--- config.mk ---
export PLATFORM = asap7
export DESIGN_NAME = calendar_date_counter
export DESIGN_NICKNAME = d
export VERILOG_FILES = /design/src/rtl/calendar_pkg.sv /design/src/rtl/days_in_month.sv /design/src/rtl/calendar_date_counter.sv
export SDC_FILE = /design/constraint.sdc
export NUM_CORES = 1
export LEC_CHECK = 0
export ABC_AREA = 0
export BUFFER_PORTS_ARGS = -buffer_cell BUFx2_ASAP7_75t_R
export CORE_MARGIN = 1
export CORE_UTILIZATION = 55
export CORNER = BC
export CTS_CLUSTER_SIZE = 25
export DETAILED_ROUTE_END_ITERATION = 12
export PLACE_DENSITY = 0.81
export SETUP_SLACK_MARGIN = 2.0
export SLEW_MARGIN = 20
export SYNTH_ARGS = -nofsm -noshare
export SYNTH_HDL_FRONTEND = slang
export SYNTH_SLANG_ARGS = --single-unit
export TNS_END_PERCENT = 5
--- constraint.sdc ---
# times in ps, capacitances in fF
create_clock -name clk -period 610 [get_ports clk]
set_input_delay 91.5 -clock clk [delete_from_list [all_inputs] [get_ports clk]]
set_output_delay 91.5 -clock clk [all_outputs]
set_load 2 [all_outputs]
--- src/rtl/calendar_pkg.sv ---
// Shared constants and helpers for the century calendar core.
// Latency: n/a (package only).
// Backpressure: n/a (package only).
package calendar_pkg;

   localparam logic [3:0] MON_JAN = 4'd1;
   localparam logic [3:0] MON_FEB = 4'd2;
   localparam logic [3:0] MON_MAR = 4'd3;
   localparam logic [3:0] MON_APR = 4'd4;
   localparam logic [3:0] MON_MAY = 4'd5;
   localparam logic [3:0] MON_JUN = 4'd6;
   localparam logic [3:0] MON_JUL = 4'd7;
   localparam logic [3:0] MON_AUG = 4'd8;
   localparam logic [3:0] MON_SEP = 4'd9;
   localparam logic [3:0] MON_OCT = 4'd10;
   localparam logic [3:0] MON_NOV = 4'd11;
   localparam logic [3:0] MON_DEC = 4'd12;

   localparam logic [4:0] DIM_31       = 5'd31;
   localparam logic [4:0] DIM_30       = 5'd30;
   localparam logic [4:0] DIM_FEB_LEAP = 5'd29;
   localparam logic [4:0] DIM_FEB_NORM = 5'd28;

   localparam logic [6:0] YEAR_MAX = 7'd99;

   // Shift-add-3 conversion; only ever fed values 0..99, so two digits suffice.
   function automatic logic [7:0] bin_to_bcd(input logic [6:0] bin);
      logic [14:0] s;
      s = {8'd0, bin};
      for (int i = 0; i < 7; i++) begin
         if (s[10:7] >= 4'd5) s[10:7] = s[10:7] + 4'd3;
         if (s[14:11] >= 4'd5) s[14:11] = s[14:11] + 4'd3;
         s = s << 1;
      end
      return s[14:7];
   endfunction

   // Two-digit BCD increment: units wrap 9 -> 0 and carry into tens.
   function automatic logic [7:0] bcd_inc(input logic [7:0] v);
      if (v[3:0] == 4'd9) return {v[7:4] + 4'd1, 4'd0};
      else                return {v[7:4], v[3:0] + 4'd1};
   endfunction

   // Divisible by 4 from BCD digits: even tens need units 0/4/8, odd tens need 2/6.
   function automatic logic bcd_is_leap(input logic [7:0] v);
      if (!v[4]) return (v[3:0] == 4'd0) || (v[3:0] == 4'd4) || (v[3:0] == 4'd8);
      else       return (v[3:0] == 4'd2) || (v[3:0] == 4'd6);
   endfunction

endpackage

--- src/rtl/days_in_month.sv ---
// Days-in-month lookup from month number and leap flag.
// Latency: purely combinational, zero cycles.
// Backpressure: none.
// Ports: month (1-12), leap (1 = February has 29 days), dim (28..31).
module days_in_month
   import calendar_pkg::*;
(
   input  logic [3:0] month,
   input  logic       leap,
   output logic [4:0] dim
);

   always_comb begin
      dim = DIM_31;
      case (month)
         MON_FEB:                            dim = leap ? DIM_FEB_LEAP : DIM_FEB_NORM;
         MON_APR, MON_JUN, MON_SEP, MON_NOV: dim = DIM_30;
         default:                            dim = DIM_31;
      endcase
   end

endmodule

--- src/rtl/calendar_date_counter.sv ---
// Day/month/year-in-century counter with validated load and BCD outputs.
// Latency: new date visible on the outputs one cycle after day_tick/set_en is sampled.
// Backpressure: none; every tick and load is acted on in the cycle it is sampled.
// Ports: clk, rst (async, active-high); day_tick advances one day; set_en loads
//   set_day/set_month/set_year if legal, otherwise pulses set_err; outputs are
//   two-digit BCD day/month/year, leap flag and a one-cycle century_wrap pulse.
module calendar_date_counter
   import calendar_pkg::*;
#(
   parameter int RESET_DAY   = 1,
   parameter int RESET_MONTH = 1,
   parameter int RESET_YEAR  = 0
) (
   input  logic       clk,
   input  logic       rst,
   input  logic       day_tick,
   input  logic       set_en,
   input  logic [4:0] set_day,
   input  logic [3:0] set_month,
   input  logic [6:0] set_year,
   output logic [7:0] day_bcd,
   output logic [7:0] month_bcd,
   output logic [7:0] year_bcd,
   output logic       leap,
   output logic       century_wrap,
   output logic       set_err
);

   logic [4:0] day;
   logic [3:0] month;
   logic [6:0] year;

   logic [4:0] dim_cur;
   logic [4:0] dim_set;
   logic       set_leap;
   logic       set_ok;

   assign leap     = bcd_is_leap(year_bcd);
   assign set_leap = (set_year[1:0] == 2'b00);

   days_in_month u_dim_cur (
      .month (month),
      .leap  (leap),
      .dim   (dim_cur)
   );

   days_in_month u_dim_set (
      .month (set_month),
      .leap  (set_leap),
      .dim   (dim_set)
   );

   assign set_ok = (set_month >= MON_JAN) && (set_month <= MON_DEC) &&
                   (set_year <= YEAR_MAX) &&
                   (set_day != 5'd0) && (set_day <= dim_set);

   always_ff @(posedge clk or posedge rst) begin
      if (rst) begin
         day          <= 5'(RESET_DAY);
         month        <= 4'(RESET_MONTH);
         year         <= 7'(RESET_YEAR);
         day_bcd      <= bin_to_bcd(7'(RESET_DAY));
         month_bcd    <= bin_to_bcd(7'(RESET_MONTH));
         year_bcd     <= bin_to_bcd(7'(RESET_YEAR));
         century_wrap <= 1'b0;
         set_err      <= 1'b0;
      end else begin
         century_wrap <= 1'b0;
         set_err      <= 1'b0;
         // A load always takes priority; a tick in the same cycle is dropped
         // even when the load itself is rejected.
         if (set_en) begin
            if (set_ok) begin
               day       <= set_day;
               month     <= set_month;
               year      <= set_year;
               day_bcd   <= bin_to_bcd({2'b00, set_day});
               month_bcd <= bin_to_bcd({3'b000, set_month});
               year_bcd  <= bin_to_bcd(set_year);
            end else begin
               set_err <= 1'b1;
            end
         end else if (day_tick) begin
            if (day < dim_cur) begin
               day     <= day + 5'd1;
               day_bcd <= bcd_inc(day_bcd);
            end else begin
               day     <= 5'd1;
               day_bcd <= 8'h01;
               if (month >= MON_DEC) begin
                  month     <= MON_JAN;
                  month_bcd <= 8'h01;
                  if (year >= YEAR_MAX) begin
                     year         <= 7'd0;
                     year_bcd     <= 8'h00;
                     century_wrap <= 1'b1;
                  end else begin
                     year     <= year + 7'd1;
                     year_bcd <= bcd_inc(year_bcd);
                  end
               end else begin
                  month     <= month + 4'd1;
                  month_bcd <= bcd_inc(month_bcd);
               end
            end
         end
      end
   end

endmodule

======== Word-level counts from Yosys, hierarchy flattened ========
Cells that the tools add are included.
storage, ports and cells
  input port bits ......................... 20
  register bits ........................... 42
  output and inout bits ................... 27
  word-level logic and storage cells ...... 244
cells by class
  add/sub/neg operators ................... 37
  equality and inequality tests ........... 20
  reduce and logical (&&, ||, !) cells .... 22
  mux-type cells .......................... 119
  magnitude comparators ................... 35
operator list
  kind                                                                   count
  4-bit 2-to-1 mux                                                       45
  8-bit 2-to-1 mux                                                       18
  4-bit by 3-bit >= comparator with 1-bit output, second input constant  27
  3-bit 2-to-1 mux                                                       34
  4-bit by 2-bit adder with 4-bit output, second input constant          14
  7-bit 2-to-1 mux                                                       6
  3-bit by 2-bit adder with 3-bit output, second input constant          13
  4-bit == test, second input constant                                   8
  4-bit by 1-bit adder with 4-bit output, second input constant          7
  4-bit by 3-bit == test with 1-bit output, second input constant        6
  5-bit 2-to-1 mux                                                       4
  5-bit one-hot mux with 2 select lines                                  2
  4-bit by 2-bit == test with 1-bit output, second input constant        3
  1-bit 2-to-1 mux                                                       10
  4-bit AND reduction                                                    2
  4-bit OR reduction                                                     2
  7-bit by 1-bit adder with 7-bit output, second input constant          1
  7-bit >= comparator, second input constant                             1
  7-bit <= comparator, second input constant                             1
  3-bit AND reduction                                                    2
  3-bit nonzero test                                                     2
  5-bit by 1-bit adder with 5-bit output, second input constant          1
  5-bit <= comparator                                                    1
  5-bit < comparator                                                     1
  other kinds (16)                                                       22

======== Longest topological paths before layout ========
Gate-level depths: netlist of the first run.
  depth in word-level cells ............... 27
  mapped depth ............................ 10

======== By module ========
A second synthesis of the first run with hierarchy kept.
unflattened totals
  cells, all modules ...................... 432
  area, all modules ....................... 52.124 um^2
by module, submodules not included
  module                 cells an instance  instances  area each (um^2)  seq. area each (um^2)
  calendar_date_counter  410                1          50.316            15.921
  days_in_month          11                 2          0.904             0.000

======== Worst setup path after synthesis of the first run ========
No wires, ideal clock.
  path kind ............................... input to register
  from .................................... input set_day[1]
  to ...................................... register month_bcd[0]
  data required time ...................... 594.5 ps
  arrival time ............................ 267.4 ps
  buffers on the path ..................... 3
  setup time .............................. 15.5 ps
  slack ................................... 327.2 ps
  stages .................................. 10
  cell sequence ........................... BUFx3 INVx1 AND4x1 OR5x1 AO21x1 BUFx6f OA21x2 BUFx6f AO221x1 OAI21x1
between the ends
  cells in the longest elaborated chain, start to end .. 5
RTL lines
  element                                                                      RTL line                      text
  from (decl)                                                                  calendar_date_counter.sv:18   input logic [4:0] set_day,
  parallel branches: the longest is 2 deep, another holds 5-bit <= comparator  -
  1-bit logical AND *                                                          calendar_date_counter.sv:55   (set_day != 5'd0) && (set_day <= dim_set);
  2-bit by 1-bit inequality test with 1-bit output (no source line) *          -
  3-bit AND reduction (no source line) *                                       -
  to (signal assigned)                                                         calendar_date_counter.sv:63   month_bcd <= bin_to_bcd(7'(RESET_MONTH));
  to (signal assigned)                                                         calendar_date_counter.sv:78   month_bcd <= bin_to_bcd({3'b000, set_month});
  to (signal assigned)                                                         calendar_date_counter.sv:103  month_bcd <= bcd_inc(month_bcd);
  to (decl)                                                                    calendar_date_counter.sv:22   output logic [7:0] month_bcd,
Mark *: on every way between the ends.
A chain may end at the register's enable or synchronous reset.

======== Final worst setup path of the first run ========
  from .................................... input set_en
  to ...................................... register year_bcd[2]
between the ends
  cells in the longest elaborated chain, start to end .. 2
RTL lines
  element                                                         RTL line                     text
  from (decl)                                                     calendar_date_counter.sv:17  input logic set_en,
  2-bit inequality test (no source line) (tied with other cells)  -
  4-bit AND reduction (no source line)                            -
  to (signal assigned)                                            calendar_date_counter.sv:64  year_bcd <= bin_to_bcd(7'(RESET_YEAR));
  to (signal assigned)                                            calendar_date_counter.sv:79  year_bcd <= bin_to_bcd(set_year);
  to (signal assigned)                                            calendar_date_counter.sv:99  year_bcd <= bcd_inc(year_bcd);
  to (decl)                                                       calendar_date_counter.sv:23  output logic [7:0] year_bcd,
Parallel ways exist; a longest one is shown, timed or not.

==> summary.txt, run 1 <==
Status - completed
CP max stage delay - 55 ps
Total clock sinks - 42
Routability congestion estimate - 0.581
Post-DR wirelength/cell - 1.90 um
Setup TNS Final - 0 ps
Multi-input gate area - 29.1 um2
Worst vdd ir - 1.68 mV
Routed Antenna Nets - 0
Fmax - 3040 MHz
Worst path slowest cell - INVx1
Startpoint types - input port
Worst-Skew Late Latency - 41 ps
# Post-CTS Setup Buffers - 0
WHS Path Cells - 1
Worst reg-to-reg setup slack - 360 ps
WL final - 1050 um
Die height - 11.6 um
Sequential element share of the synthesized area - 31.6%
Fin. max-slew vios - 0
Highest metal used - M5
CTS root buffer - BUFx2
Number of cells on the worst reg-to-reg path - 6
Kind of critical path - in2reg
Top Ports - 47
M4 wire len - 107 um
Tot GR Track Use - 9.29%
Critical Path Most Common Cell - NAND2x1
CP delay by family, top - simple AND/OR/NAND/NOR gates
HPWL after DPL - 780 um
RSZ-0062 raised after global routing - no
TritonCTS Buffers - 5
Vias - 4291
Setup Skew - 4.50 ps
Initial cell density of the core - 56.1%
RR Endpoint - year_bcd[2]
Design area - 56.0 um2
Hold Path Class - reg2reg
Slew of the pin with the lowest slew margin - 111 ps
Crit path max fanout - 33
Worst EP arrival - 356 ps
GRT overflow - 0
Rows - 35
N_diodes - 0
Worst setup EP type - flip-flop
Routed wl M3 - 561 um
Endpoints failing setup - 0
Number of I/O port buffers - 46
Yosys cell types - 41
P per Cell Area - 6860 nW/um2
Reported max-cap violation count - 0
Seq. cell area - 15.9 um2
Most frequent cells in the layout - 70 x INVx1, 51 x BUFx2, 45 x AO21x1
Hold path endpoint - month_bcd[0]
Vias per inst - 7.75
Bufs and invs on worst path - 2
DR iter-0 viols - 151
Core Region - 89.8 um2
Clock period minus worst slack - 329 ps
Period utilisation layout - 53.9%
Filler cells - 519
Hold bufs inserted after CTS - 0
Full die area - 134 um2
Commonest non-fill, non-tap cell in the layout - INVx1
Final nets - 503
DRC viols - 0
DR pass1 iterations - 4
Avg Inst Size Synth - 0.122 um2
FF+latch count, synth - 42
Crit path required time - 637 ps
H-Tree Depth - 2
Largest net degree at the start of global routing - 43
First-pass GRT wire length - 1690 um
Hold path startpoint - month_bcd[0]
Synthesized instance count - 412
Die Wd - 11.6 um
Syn Std Cell Area - 50.4 um2
FF-to-FF Start - year_bcd[4]
Wl on M2 - 345 um
Number of global-route vias before repair - 3744
CTS tree - built
Final Hold Viols - 0
Relative slew slack - 65.4%
CTS Buffer Depth - 2
Clk pin slew, worst setup/hold paths - 28 ps
Core Util, Final - 62.4%
DP Area - 55.4 um2
Worst path cell trace - BUFx2 > INVx1 > NAND2x1 > OR4x1 > OR4x2 > NAND2x1 > AO32x1
Leakage - 26.8 nW
Layout cell share with drive strength beyond 1 - 29.5%
Number of synthesis warnings - 1
Area grow syn2layout - 11.2%
Post-CTS resize count - 0
power by group:
part           switching (W)  total [W]  internal (W)  leakage [nW]
registers          0.0000353   0.000152      0.000116          4.71
logic              0.0000876   0.000177     0.0000896          21.6
clock network      0.0000355  0.0000559     0.0000204         0.468
area by class of cell:
cell class	instances	area share (%)
tie cells	42	3.28
well taps	70	3.64
clock inverters	2	0.260
multi-input cells	275	51.8
clock buffers	6	0.963
flip-flops and latches	42	28.4
repair buffers	47	6.14
inverters	70	5.46
logic make-up after synthesis:
kind of cell	Yosys count	share of synthesized area [%]
xor gates and xnor gates	7	2.26
DFF	42	31.6
buffers and inverters	94	10.6
other	1	0.0868
AOI/OAI and AO/OA	166	36.7
and+or+nand+nor	100	18.2
adders and majority gates	2	0.521
synth_stat cells, drive strengths merged:
| master | number | area (um2) |
|---|---|---|
| AND2 | 21 | 1.90 |
| AND3 | 16 | 1.40 |
| AND4 | 5 | 0.510 |
| AND5 | 3 | 0.350 |
| AO21 | 47 | 4.14 |
| AO22 | 16 | 2.16 |
| AO221 | 11 | 1.62 |
| AO32 | 29 | 3.38 |
| AO33 | 1 | 0.146 |
| AOI21 | 4 | 0.467 |
| AOI211 | 2 | 0.350 |
| AOI22 | 1 | 0.146 |
| AOI221 | 1 | 0.204 |
| BUF | 24 | 2.30 |
| DFFASRHQN | 42 | 15.9 |
| INV | 70 | 3.06 |
| MAJ | 2 | 0.262 |
| NAND2 | 15 | 1.37 |
| NOR2 | 10 | 0.875 |
| OA21 | 31 | 3.16 |
| OA211 | 11 | 1.28 |
| OA22 | 1 | 0.146 |
| OAI21 | 11 | 1.28 |
| OR2 | 6 | 0.525 |
| OR3 | 16 | 1.40 |
| OR4 | 7 | 0.729 |
| OR5 | 1 | 0.117 |
| TIEHI | 1 | 0.0437 |
| XNOR2 | 6 | 0.977 |
| XOR2 | 1 | 0.160 |
worst register-to-register path, stage delays in order (launching register included):
cell and delay, ps:
DFFASRHQNx1 68, XNOR2x1 25, AO21x2 21, AO32x1 28, OR4x2 40, NAND2x1 31
AO32x1 28
stage by stage:
stage / setup WS, ps / instances / total power (W) / hold WS (ps)
2_1_floorplan: 327 / 453 / 0.000301 / 44.9
3_3_place_gp: 253 / 546 / 0.000327 / 47.4
3_5_place_dp: 245 / 546 / 0.000330 / 48.1
4_1_cts: 290 / 554 / 0.000384 / 49.0
5_1_grt: 279 / 554 / 0.000398 / 51.8
6_report: 281 / 554 / 0.000385 / 49.3
worst max-delay path by stage:
stage | start | to | slack, ps | cells after the start
finish | set_en | year_bcd[2] | 281 | 7
global route | set_en | year_bcd[2] | 279 | 7
CTS | set_en | year_bcd[2] | 290 | 7
detailed placement | set_en | year_bcd[2] | 245 | 7
global placement | set_en | day_bcd[7] | 253 | 7
floorplan | set_day[1] | month_bcd[0] | 327 | 10
per-layer routing:
metal	GRT usage [%]	vias up
M3	20.2	347
M4	2.14	51
M2	20.2	2303
M5	2.46	0
M6	0	0
M7	0	-
M1	-	1590
sequential cells by signal, indices dropped and copies added (netlist names):
name	count
year_bcd	8
day	5
month	4
day_bcd	8
set_err	1
year	7
month_bcd	8
century_wrap	1
No activity file was read; power rests on OpenSTA's default activity.
==> inputs of run 2 (changes only) <==
- clock period: 610 -> 330 ps (I/O delays scaled with it)
==> run 2 against run 1 <==
Via count shrank 0.61%. First-iteration DRC count grew 3.3%. Clock skew grew 0.18 ps. Worst setup slack lost 210 ps. Critical path type is now reg2reg. Largest cell class unchanged.
==> summary.txt, run 2 (same netlist as run 1, synthesis figures left out) <==
Die height - 11.6 um (unchanged)
Number of I/O port buffers - 46 (unchanged)
Routability congestion estimate - 0.575 (was 0.581)
Reported max-cap violation count - 0 (unchanged)
CP endpoint - year_bcd[2] (unchanged)
WL final - 1080 um (was 1050 um)
Worst EP arrival - 282 ps (was 356 ps)
Area grow syn2layout - 11.8% (was 11.2%)
N_diodes - 0 (unchanged)
Kind of critical path - reg2reg (was in2reg)
Vias - 4265 (was 4291)
Setup Skew - 4.69 ps (was 4.50 ps)
Slew of the pin with the lowest slew margin - 88.6 ps (was 111 ps)
Routed Antenna Nets - 0 (unchanged)
DRC viols - 0 (unchanged)
Clk pin slew, worst setup/hold paths - 27 ps (was 28 ps)
Wl on M2 - 343 um (was 345 um)
Rows - 35 (unchanged)
FF-to-FF Start - year_bcd[4] (unchanged)
Die Wd - 11.6 um (unchanged)
GRT overflow - 0 (unchanged)
Status - completed (unchanged)
Full die area - 134 um2 (unchanged)
P per Cell Area - 12600 nW/um2 (was 6860 nW/um2)
DR iter-0 viols - 156 (was 151)
Number of global-route vias before repair - 3796 (was 3744)
Startpoint types - flip-flop (was input port)
Hold bufs inserted after CTS - 0 (unchanged)
Total clock sinks - 42 (unchanged)
Endpoints failing setup - 0 (unchanged)
CTS root buffer - BUFx2 (unchanged)
Core Region - 89.8 um2 (unchanged)
Vias per inst - 7.66 (was 7.75)
Routed wl M3 - 558 um (was 561 um)
Final nets - 507 (was 503)
Post-DR wirelength/cell - 1.94 um (was 1.90 um)
CTS Buffer Depth - 2 (unchanged)
Setup TNS Final - 0 ps (unchanged)
Number of cells on the worst reg-to-reg path - 6 (unchanged)
Clock period minus worst slack - 254 ps
Tot GR Track Use - 9.69% (was 9.29%)
Layout cell share with drive strength beyond 1 - 30.0% (was 29.5%)
Worst-Skew Late Latency - 41 ps (about the same)
Crit path required time - 357 ps (was 637 ps)
DR pass1 iterations - 4 (unchanged)
Leakage - 27.0 nW (was 26.8 nW)
HPWL after DPL - 812 um (was 780 um)
Worst setup EP type - flip-flop (unchanged)
Worst reg-to-reg setup slack - 76 ps (was 360 ps)
Crit path max fanout - 10 (was 33)
First-pass GRT wire length - 1750 um (was 1690 um)
Initial cell density of the core - 56.1% (unchanged)
Relative slew slack - 72.3% (was 65.4%)
Fin. max-slew vios - 0 (unchanged)
Top Ports - 47 (unchanged)
Core Util, Final - 62.7% (was 62.4%)
Hold Path Class - in2async (was reg2reg)
H-Tree Depth - 2 (unchanged)
Worst vdd ir - 3.03 mV (was 1.68 mV)
Most frequent cells in the layout - 70 x INVx1, 51 x BUFx2, 45 x AO21x1 (unchanged)
Total Power - 0.000708 W (was 0.000385 W)
Fmax - 3940 MHz
# Post-CTS Setup Buffers - 0 (unchanged)
RR Endpoint - year_bcd[2] (unchanged)
Largest registers - day_bcd x8, month_bcd x8, year_bcd x8 (unchanged)
TritonCTS Buffers - 5 (unchanged)
Post-CTS resize count - 0 (unchanged)
Commonest non-fill, non-tap cell in the layout - INVx1 (unchanged)
M4 wire len - 131 um (was 107 um)
Period utilisation layout - 77.0%
CP startpoint - year_bcd[4] (was set_en)
RSZ-0062 raised after global routing - no (unchanged)
Largest net degree at the start of global routing - 33 (was 43)
CTS tree - built (unchanged)
Final Hold Viols - 0 (unchanged)
## run 2: changes by cell type in the layout (fill, tap and decap cells not counted)
cell / previous run / this run
BUFx3: 1 / 5
INVx3: 2 / 1
## run 2: critical path, cell delays in order, from the launching register on
cell and delay, ps:
DFFASRHQNx1 68, XNOR2x1 23, AO21x2 21, AO32x1 28, OR4x2 40, NAND2x1 31
AO32x1 27
## run 2: metal layers
| layer | track usage [%] | up-vias | part of all wire [%] |
|---|---|---|---|
| M1 | - | 1598 | - |
| M7 | 0 | - | 0 |
| M5 | 2.99 | 0 | 4.2 |
| M3 | 20.3 | 372 | 52 |
| M6 | 0 | 0 | 0 |
| M2 | 21.7 | 2246 | 32 |
| M4 | 2.20 | 49 | 12 |
## run 2: power breakdown
part | switching (W) | total [W] | internal, W
registers | 0.0000650 | 0.000280 | 0.000215
clock network | 0.0000629 | 0.0000989 | 0.0000360
logic | 0.000163 | 0.000330 | 0.000167
total | 0.000291 | 0.000708 | 0.000417
## run 2: how the worst min path moves through the flow
| stage | start | endpoint |
|---|---|---|
| 2_1_floorplan | month_bcd[0] | month_bcd[0] |
| 3_3_place_gp | month_bcd[0] | month_bcd[0] |
| 3_5_place_dp | month_bcd[0] | month_bcd[0] |
| 4_1_cts | rst | year_bcd[4] |
| 5_1_grt | rst | year_bcd[5] |
| 6_report | rst | year_bcd[4] |
## run 2: layout make-up
cell class              count  area (um2)
fillers                   504        33.5
clock buffers               6       0.539
clock inverters             1      0.0729
flip-flops and latches     42        15.9
multi-input cells         275        29.1
inverters                  70        3.06
tie cells                  42        1.84
well taps                  70        2.04
repair buffers             51        3.79
## run 2: metrics by stage
| stage | cells | cell area, um2 | setup WS (ps) | hold WS (ps) |
|---|---|---|---|---|
| after floorplan | 453 | 52.2 | 89.2 | 44.9 |
| after global placement | 550 | 55.7 | 47.0 | 47.5 |
| after detailed placement | 550 | 55.7 | 40.6 | 47.7 |
| after CTS | 557 | 56.3 | 78.8 | 22.9 |
| after global routing | 557 | 56.3 | 70.9 | 22.2 |
| final | 557 | 56.3 | 75.9 | 23.3 |
==> inputs of run 3 (changes only) <==
- ABC_AREA: 0 -> 1
- PLACE_DENSITY: 0.81 -> 0.8
- clock period: 330 -> 260 ps (I/O delays scaled with it)
==> run 3 against run 2 <==
Register-to-register slack lost 72 ps. Critical path depth grew 6. Clock skew shrank 0.93 ps. Worst hold slack lost 12 ps. Sequential share of layout area shrank 2.8 points. Clock power grew 21%. Largest cell class unchanged. Largest power group unchanged.
==> summary.txt, run 3 <==
Status - completed (unchanged)
First-pass GRT wire length - 1640 um (was 1750 um)
HPWL after DPL - 794 um (was 812 um)
P per Cell Area - 18900 nW/um2 (was 12600 nW/um2)
DR pass1 iterations - 4 (unchanged)
Sequential element share of the synthesized area - 30.8% (was 31.6%)
Relative slew slack - 74.1% (was 72.3%)
Commonest non-fill, non-tap cell in the layout - INVx1 (unchanged)
Full die area - 137 um2 (was 134 um2)
Worst path cell trace - INVx2 > NAND2x1 > AND3x1 > OR5x1 > NOR2x2 > NOR2x2 > INVx5 > NAND2x2 > BUFx6f > BUFx6f > OR4x1 > NAND2x1 (was XNOR2x1 > AO21x2 > AO32x1 > OR4x2 > NAND2x1 > AO32x1)
N_diodes - 0 (unchanged)
FF+latch count, synth - 42 (unchanged)
Number of I/O port buffers - 46 (unchanged)
Fin. max-slew vios - 0 (unchanged)
Seq. cell area - 15.9 um2 (unchanged)
Kind of critical path - reg2reg (unchanged)
Post-DR wirelength/cell - 1.56 um (was 1.94 um)
Worst vdd ir - 8.39 mV (was 3.03 mV)
Filler cells - 518 (was 504)
Worst path slowest cell - DFFASRHQNx1 (unchanged)
Number of global-route vias before repair - 3823 (was 3796)
FF-to-FF Start - day[0] (was year_bcd[4])
CTS tree - built (unchanged)
Commonest cells in the netlist - 71 x INVx1, 48 x NOR2x1, 44 x NAND2x1 (was 70 x INVx1, 45 x AO21x1, 42 x DFFASRHQNx1)
Worst reg-to-reg setup slack - 4 ps (was 76 ps)
Hold Path Class - in2async (unchanged)
Number of synthesis warnings - 1 (unchanged)
CP max stage delay - 52 ps (was 68 ps)
H-Tree Depth - 2 (unchanged)
Syn Std Cell Area - 51.7 um2 (was 50.4 um2)
GRT overflow - 0 (unchanged)
Design area - 62.4 um2 (was 56.3 um2)
Avg Inst Size Synth - 0.120 um2 (was 0.122 um2)
CTS Buffer Depth - 2 (unchanged)
Period utilisation layout - 98.6% (was 77.0%)
CTS root buffer - BUFx2 (unchanged)
WL final - 976 um (was 1080 um)
Top Ports - 47 (unchanged)
Fmax - 3900 MHz (was 3940 MHz)
Clk pin slew, worst setup/hold paths - 30 ps (was 27 ps)
Vias - 4075 (was 4265)
Core Region - 91.3 um2 (was 89.8 um2)
Synth area leader - DFFASRHQNx1 (unchanged)
Yosys cell types - 36 (was 41)
RSZ-0062 raised after global routing - yes (was no)
Synthesized instance count - 430 (was 412)
Final Hold Viols - 0 (unchanged)
Largest registers - day_bcd x8, month_bcd x8, year_bcd x8 (unchanged)
Most frequent cells in the layout - 71 x INVx1, 52 x BUFx2, 48 x NOR2x1 (was 70 x INVx1, 51 x BUFx2, 45 x AO21x1)
Number of cells on the worst reg-to-reg path - 12 (was 6)
TritonCTS Buffers - 5 (unchanged)
Slew of the pin with the lowest slew margin - 83.0 ps (was 88.6 ps)
Most frequent cell after synthesis - INVx1 (unchanged)
Die Wd - 11.7 um (was 11.6 um)
Setup Skew - 3.75 ps (was 4.69 ps)
Worst EP arrival - 284 ps (was 282 ps)
DP Area - 60.6 um2 (was 55.7 um2)
Top FF cell, synth - DFFASRHQNx1 (unchanged)
DR iter-0 viols - 75 (was 156)
Synth top area share - 30.8% (was 31.6%)
Async SR Flop Fraction - 100% (unchanged)
Synth top area cells - DFFASRHQNx1 31%, NOR2x1 8.1%, NAND2x1 7.4%, AO21x1 6.9%, XOR2x2 6.8% (was DFFASRHQNx1 32%, AO21x1 7.8%, AO32x1 6.7%, OA21x2 6.3%, INVx1 6.1%)
Pre-CTS WS - 2.45 ps (was 40.6 ps)
Final hold slack - 11.2 ps (was 23.3 ps)
Crit path required time - 288 ps (was 357 ps)
Rows - 35 (unchanged)
Routed Antenna Nets - 0 (unchanged)
Total clock sinks - 42 (unchanged)
Hold bufs inserted after CTS - 0 (unchanged)
Layout cell share with drive strength beyond 1 - 30.5% (was 30.0%)
Die height - 11.7 um (was 11.6 um)
Startpoint types - flip-flop (unchanged)
Largest net degree at the start of global routing - 16 (was 33)
Vias per inst - 6.53 (was 7.66)
Leakage - 33.6 nW (was 27.0 nW)
Worst setup EP type - flip-flop (unchanged)
DRC viols - 0 (unchanged)
Area grow syn2layout - 20.7% (was 11.8%)
Initial cell density of the core - 56.6% (was 56.1%)
Multi-input gate area - 31.1 um2 (was 29.1 um2)
Reported max-cap violation count - 0 (unchanged)
Endpoints failing setup - 0 (unchanged)
Routability congestion estimate - 0.569 (was 0.575)
Final nets - 573 (was 507)
Worst-Skew Late Latency - 40 ps (was 41 ps)
RR Endpoint - month_bcd[6] (was year_bcd[2])
Tot GR Track Use - 8.80% (was 9.69%)
Worst setup margin - 3.56 ps (was 75.9 ps)
Crit path max fanout - 7 (was 10)
Clock period minus worst slack - 256 ps (was 254 ps)
Total Power - 0.00118 W (was 0.000708 W)
==> run 3: changes by cell type after synthesis, moves of 7 or more <==
cell     change
NOR2x1      +38
BUFx2        -7
OA211x2     -10
OR3x1       -16
XOR2x2      +21
AOI21x1     +15
AO221x1     -10
OA21x2      -20
NAND2x1     +30
AO32x1      -16
==> run 3: worst max-delay path by stage <==
stage / from / end / slack (ps) / cells past startpoint
4_1_cts: year_bcd[1] / month_bcd[4] / 2 / 13
2_1_floorplan: year_bcd[1] / year_bcd[4] / -4 / 13
6_report: day[0] / month_bcd[6] / 4 / 12
3_5_place_dp: set_year[4] / year_bcd[3] / 2 / 12
5_1_grt: year_bcd[1] / month_bcd[4] / -3 / 13
3_3_place_gp: set_year[4] / year_bcd[3] / 5 / 12
==> run 3: layer usage <==
metal / global-route usage (%) / wire length (um)
M7: 0 / 0
M6: 0 / 0
M5: 1.77 / 27
M4: 2.41 / 99
M3: 18.2 / 488
M2: 20.4 / 360
==> run 3: timing repair <==
item,4_1_cts,5_1_grt
setup buffers,3,7
setup endpoints to repair,14,17
gates resized for setup,0,6
pin swaps,1,6
==> run 3: cells by family (layout without fill, tap and decap cells) <==
family,count (synthesis),in the layout,synth area share [%]
buffers and inverters,91,174,9.14
other,1,42,0.0846
DFF,42,42,30.8
xor gates and xnor gates,24,24,7.45
and+or+nand+nor,156,156,28.4
AOI/OAI and AO/OA,116,116,24.1
==> run 3: final cells by class <==
| class | count | area share (%) |
|---|---|---|
| Multi-Input combinational cell | 296 | 49.9 |
| Sequential cell | 42 | 25.5 |
| Timing Repair Buffer | 89 | 11.8 |
| Inverter | 77 | 5.63 |
| Tap cell | 70 | 3.27 |
| Tie cell | 42 | 2.94 |
| Clock buffer | 6 | 0.701 |
| Clock inverter | 2 | 0.257 |
==> run 3: worst max-delay path: cells and delay by family (launching register included) <==
kind / cells / cell delay [ps]
flops: 1 / 52
simple gates: 8 / 132
buf+inv: 4 / 55
==> run 3: stage by stage <==
| stage | TNS (ps) | util (%) | std cells |
|---|---|---|---|
| after floorplan | -4.42 | - | 471 |
| after detailed placement | 0 | 66.4 | 606 |
| final | 0 | 68.3 | 624 |
| after global placement | 0 | 66.4 | 606 |
| after CTS | 0 | 67.3 | 617 |
| after global routing | -12.9 | 68.3 | 624 |
==> run 3: power by group <==
part           switching, W  internal [W]
combinational      0.000333      0.000342
sequential        0.0000844      0.000302
clock             0.0000837     0.0000359
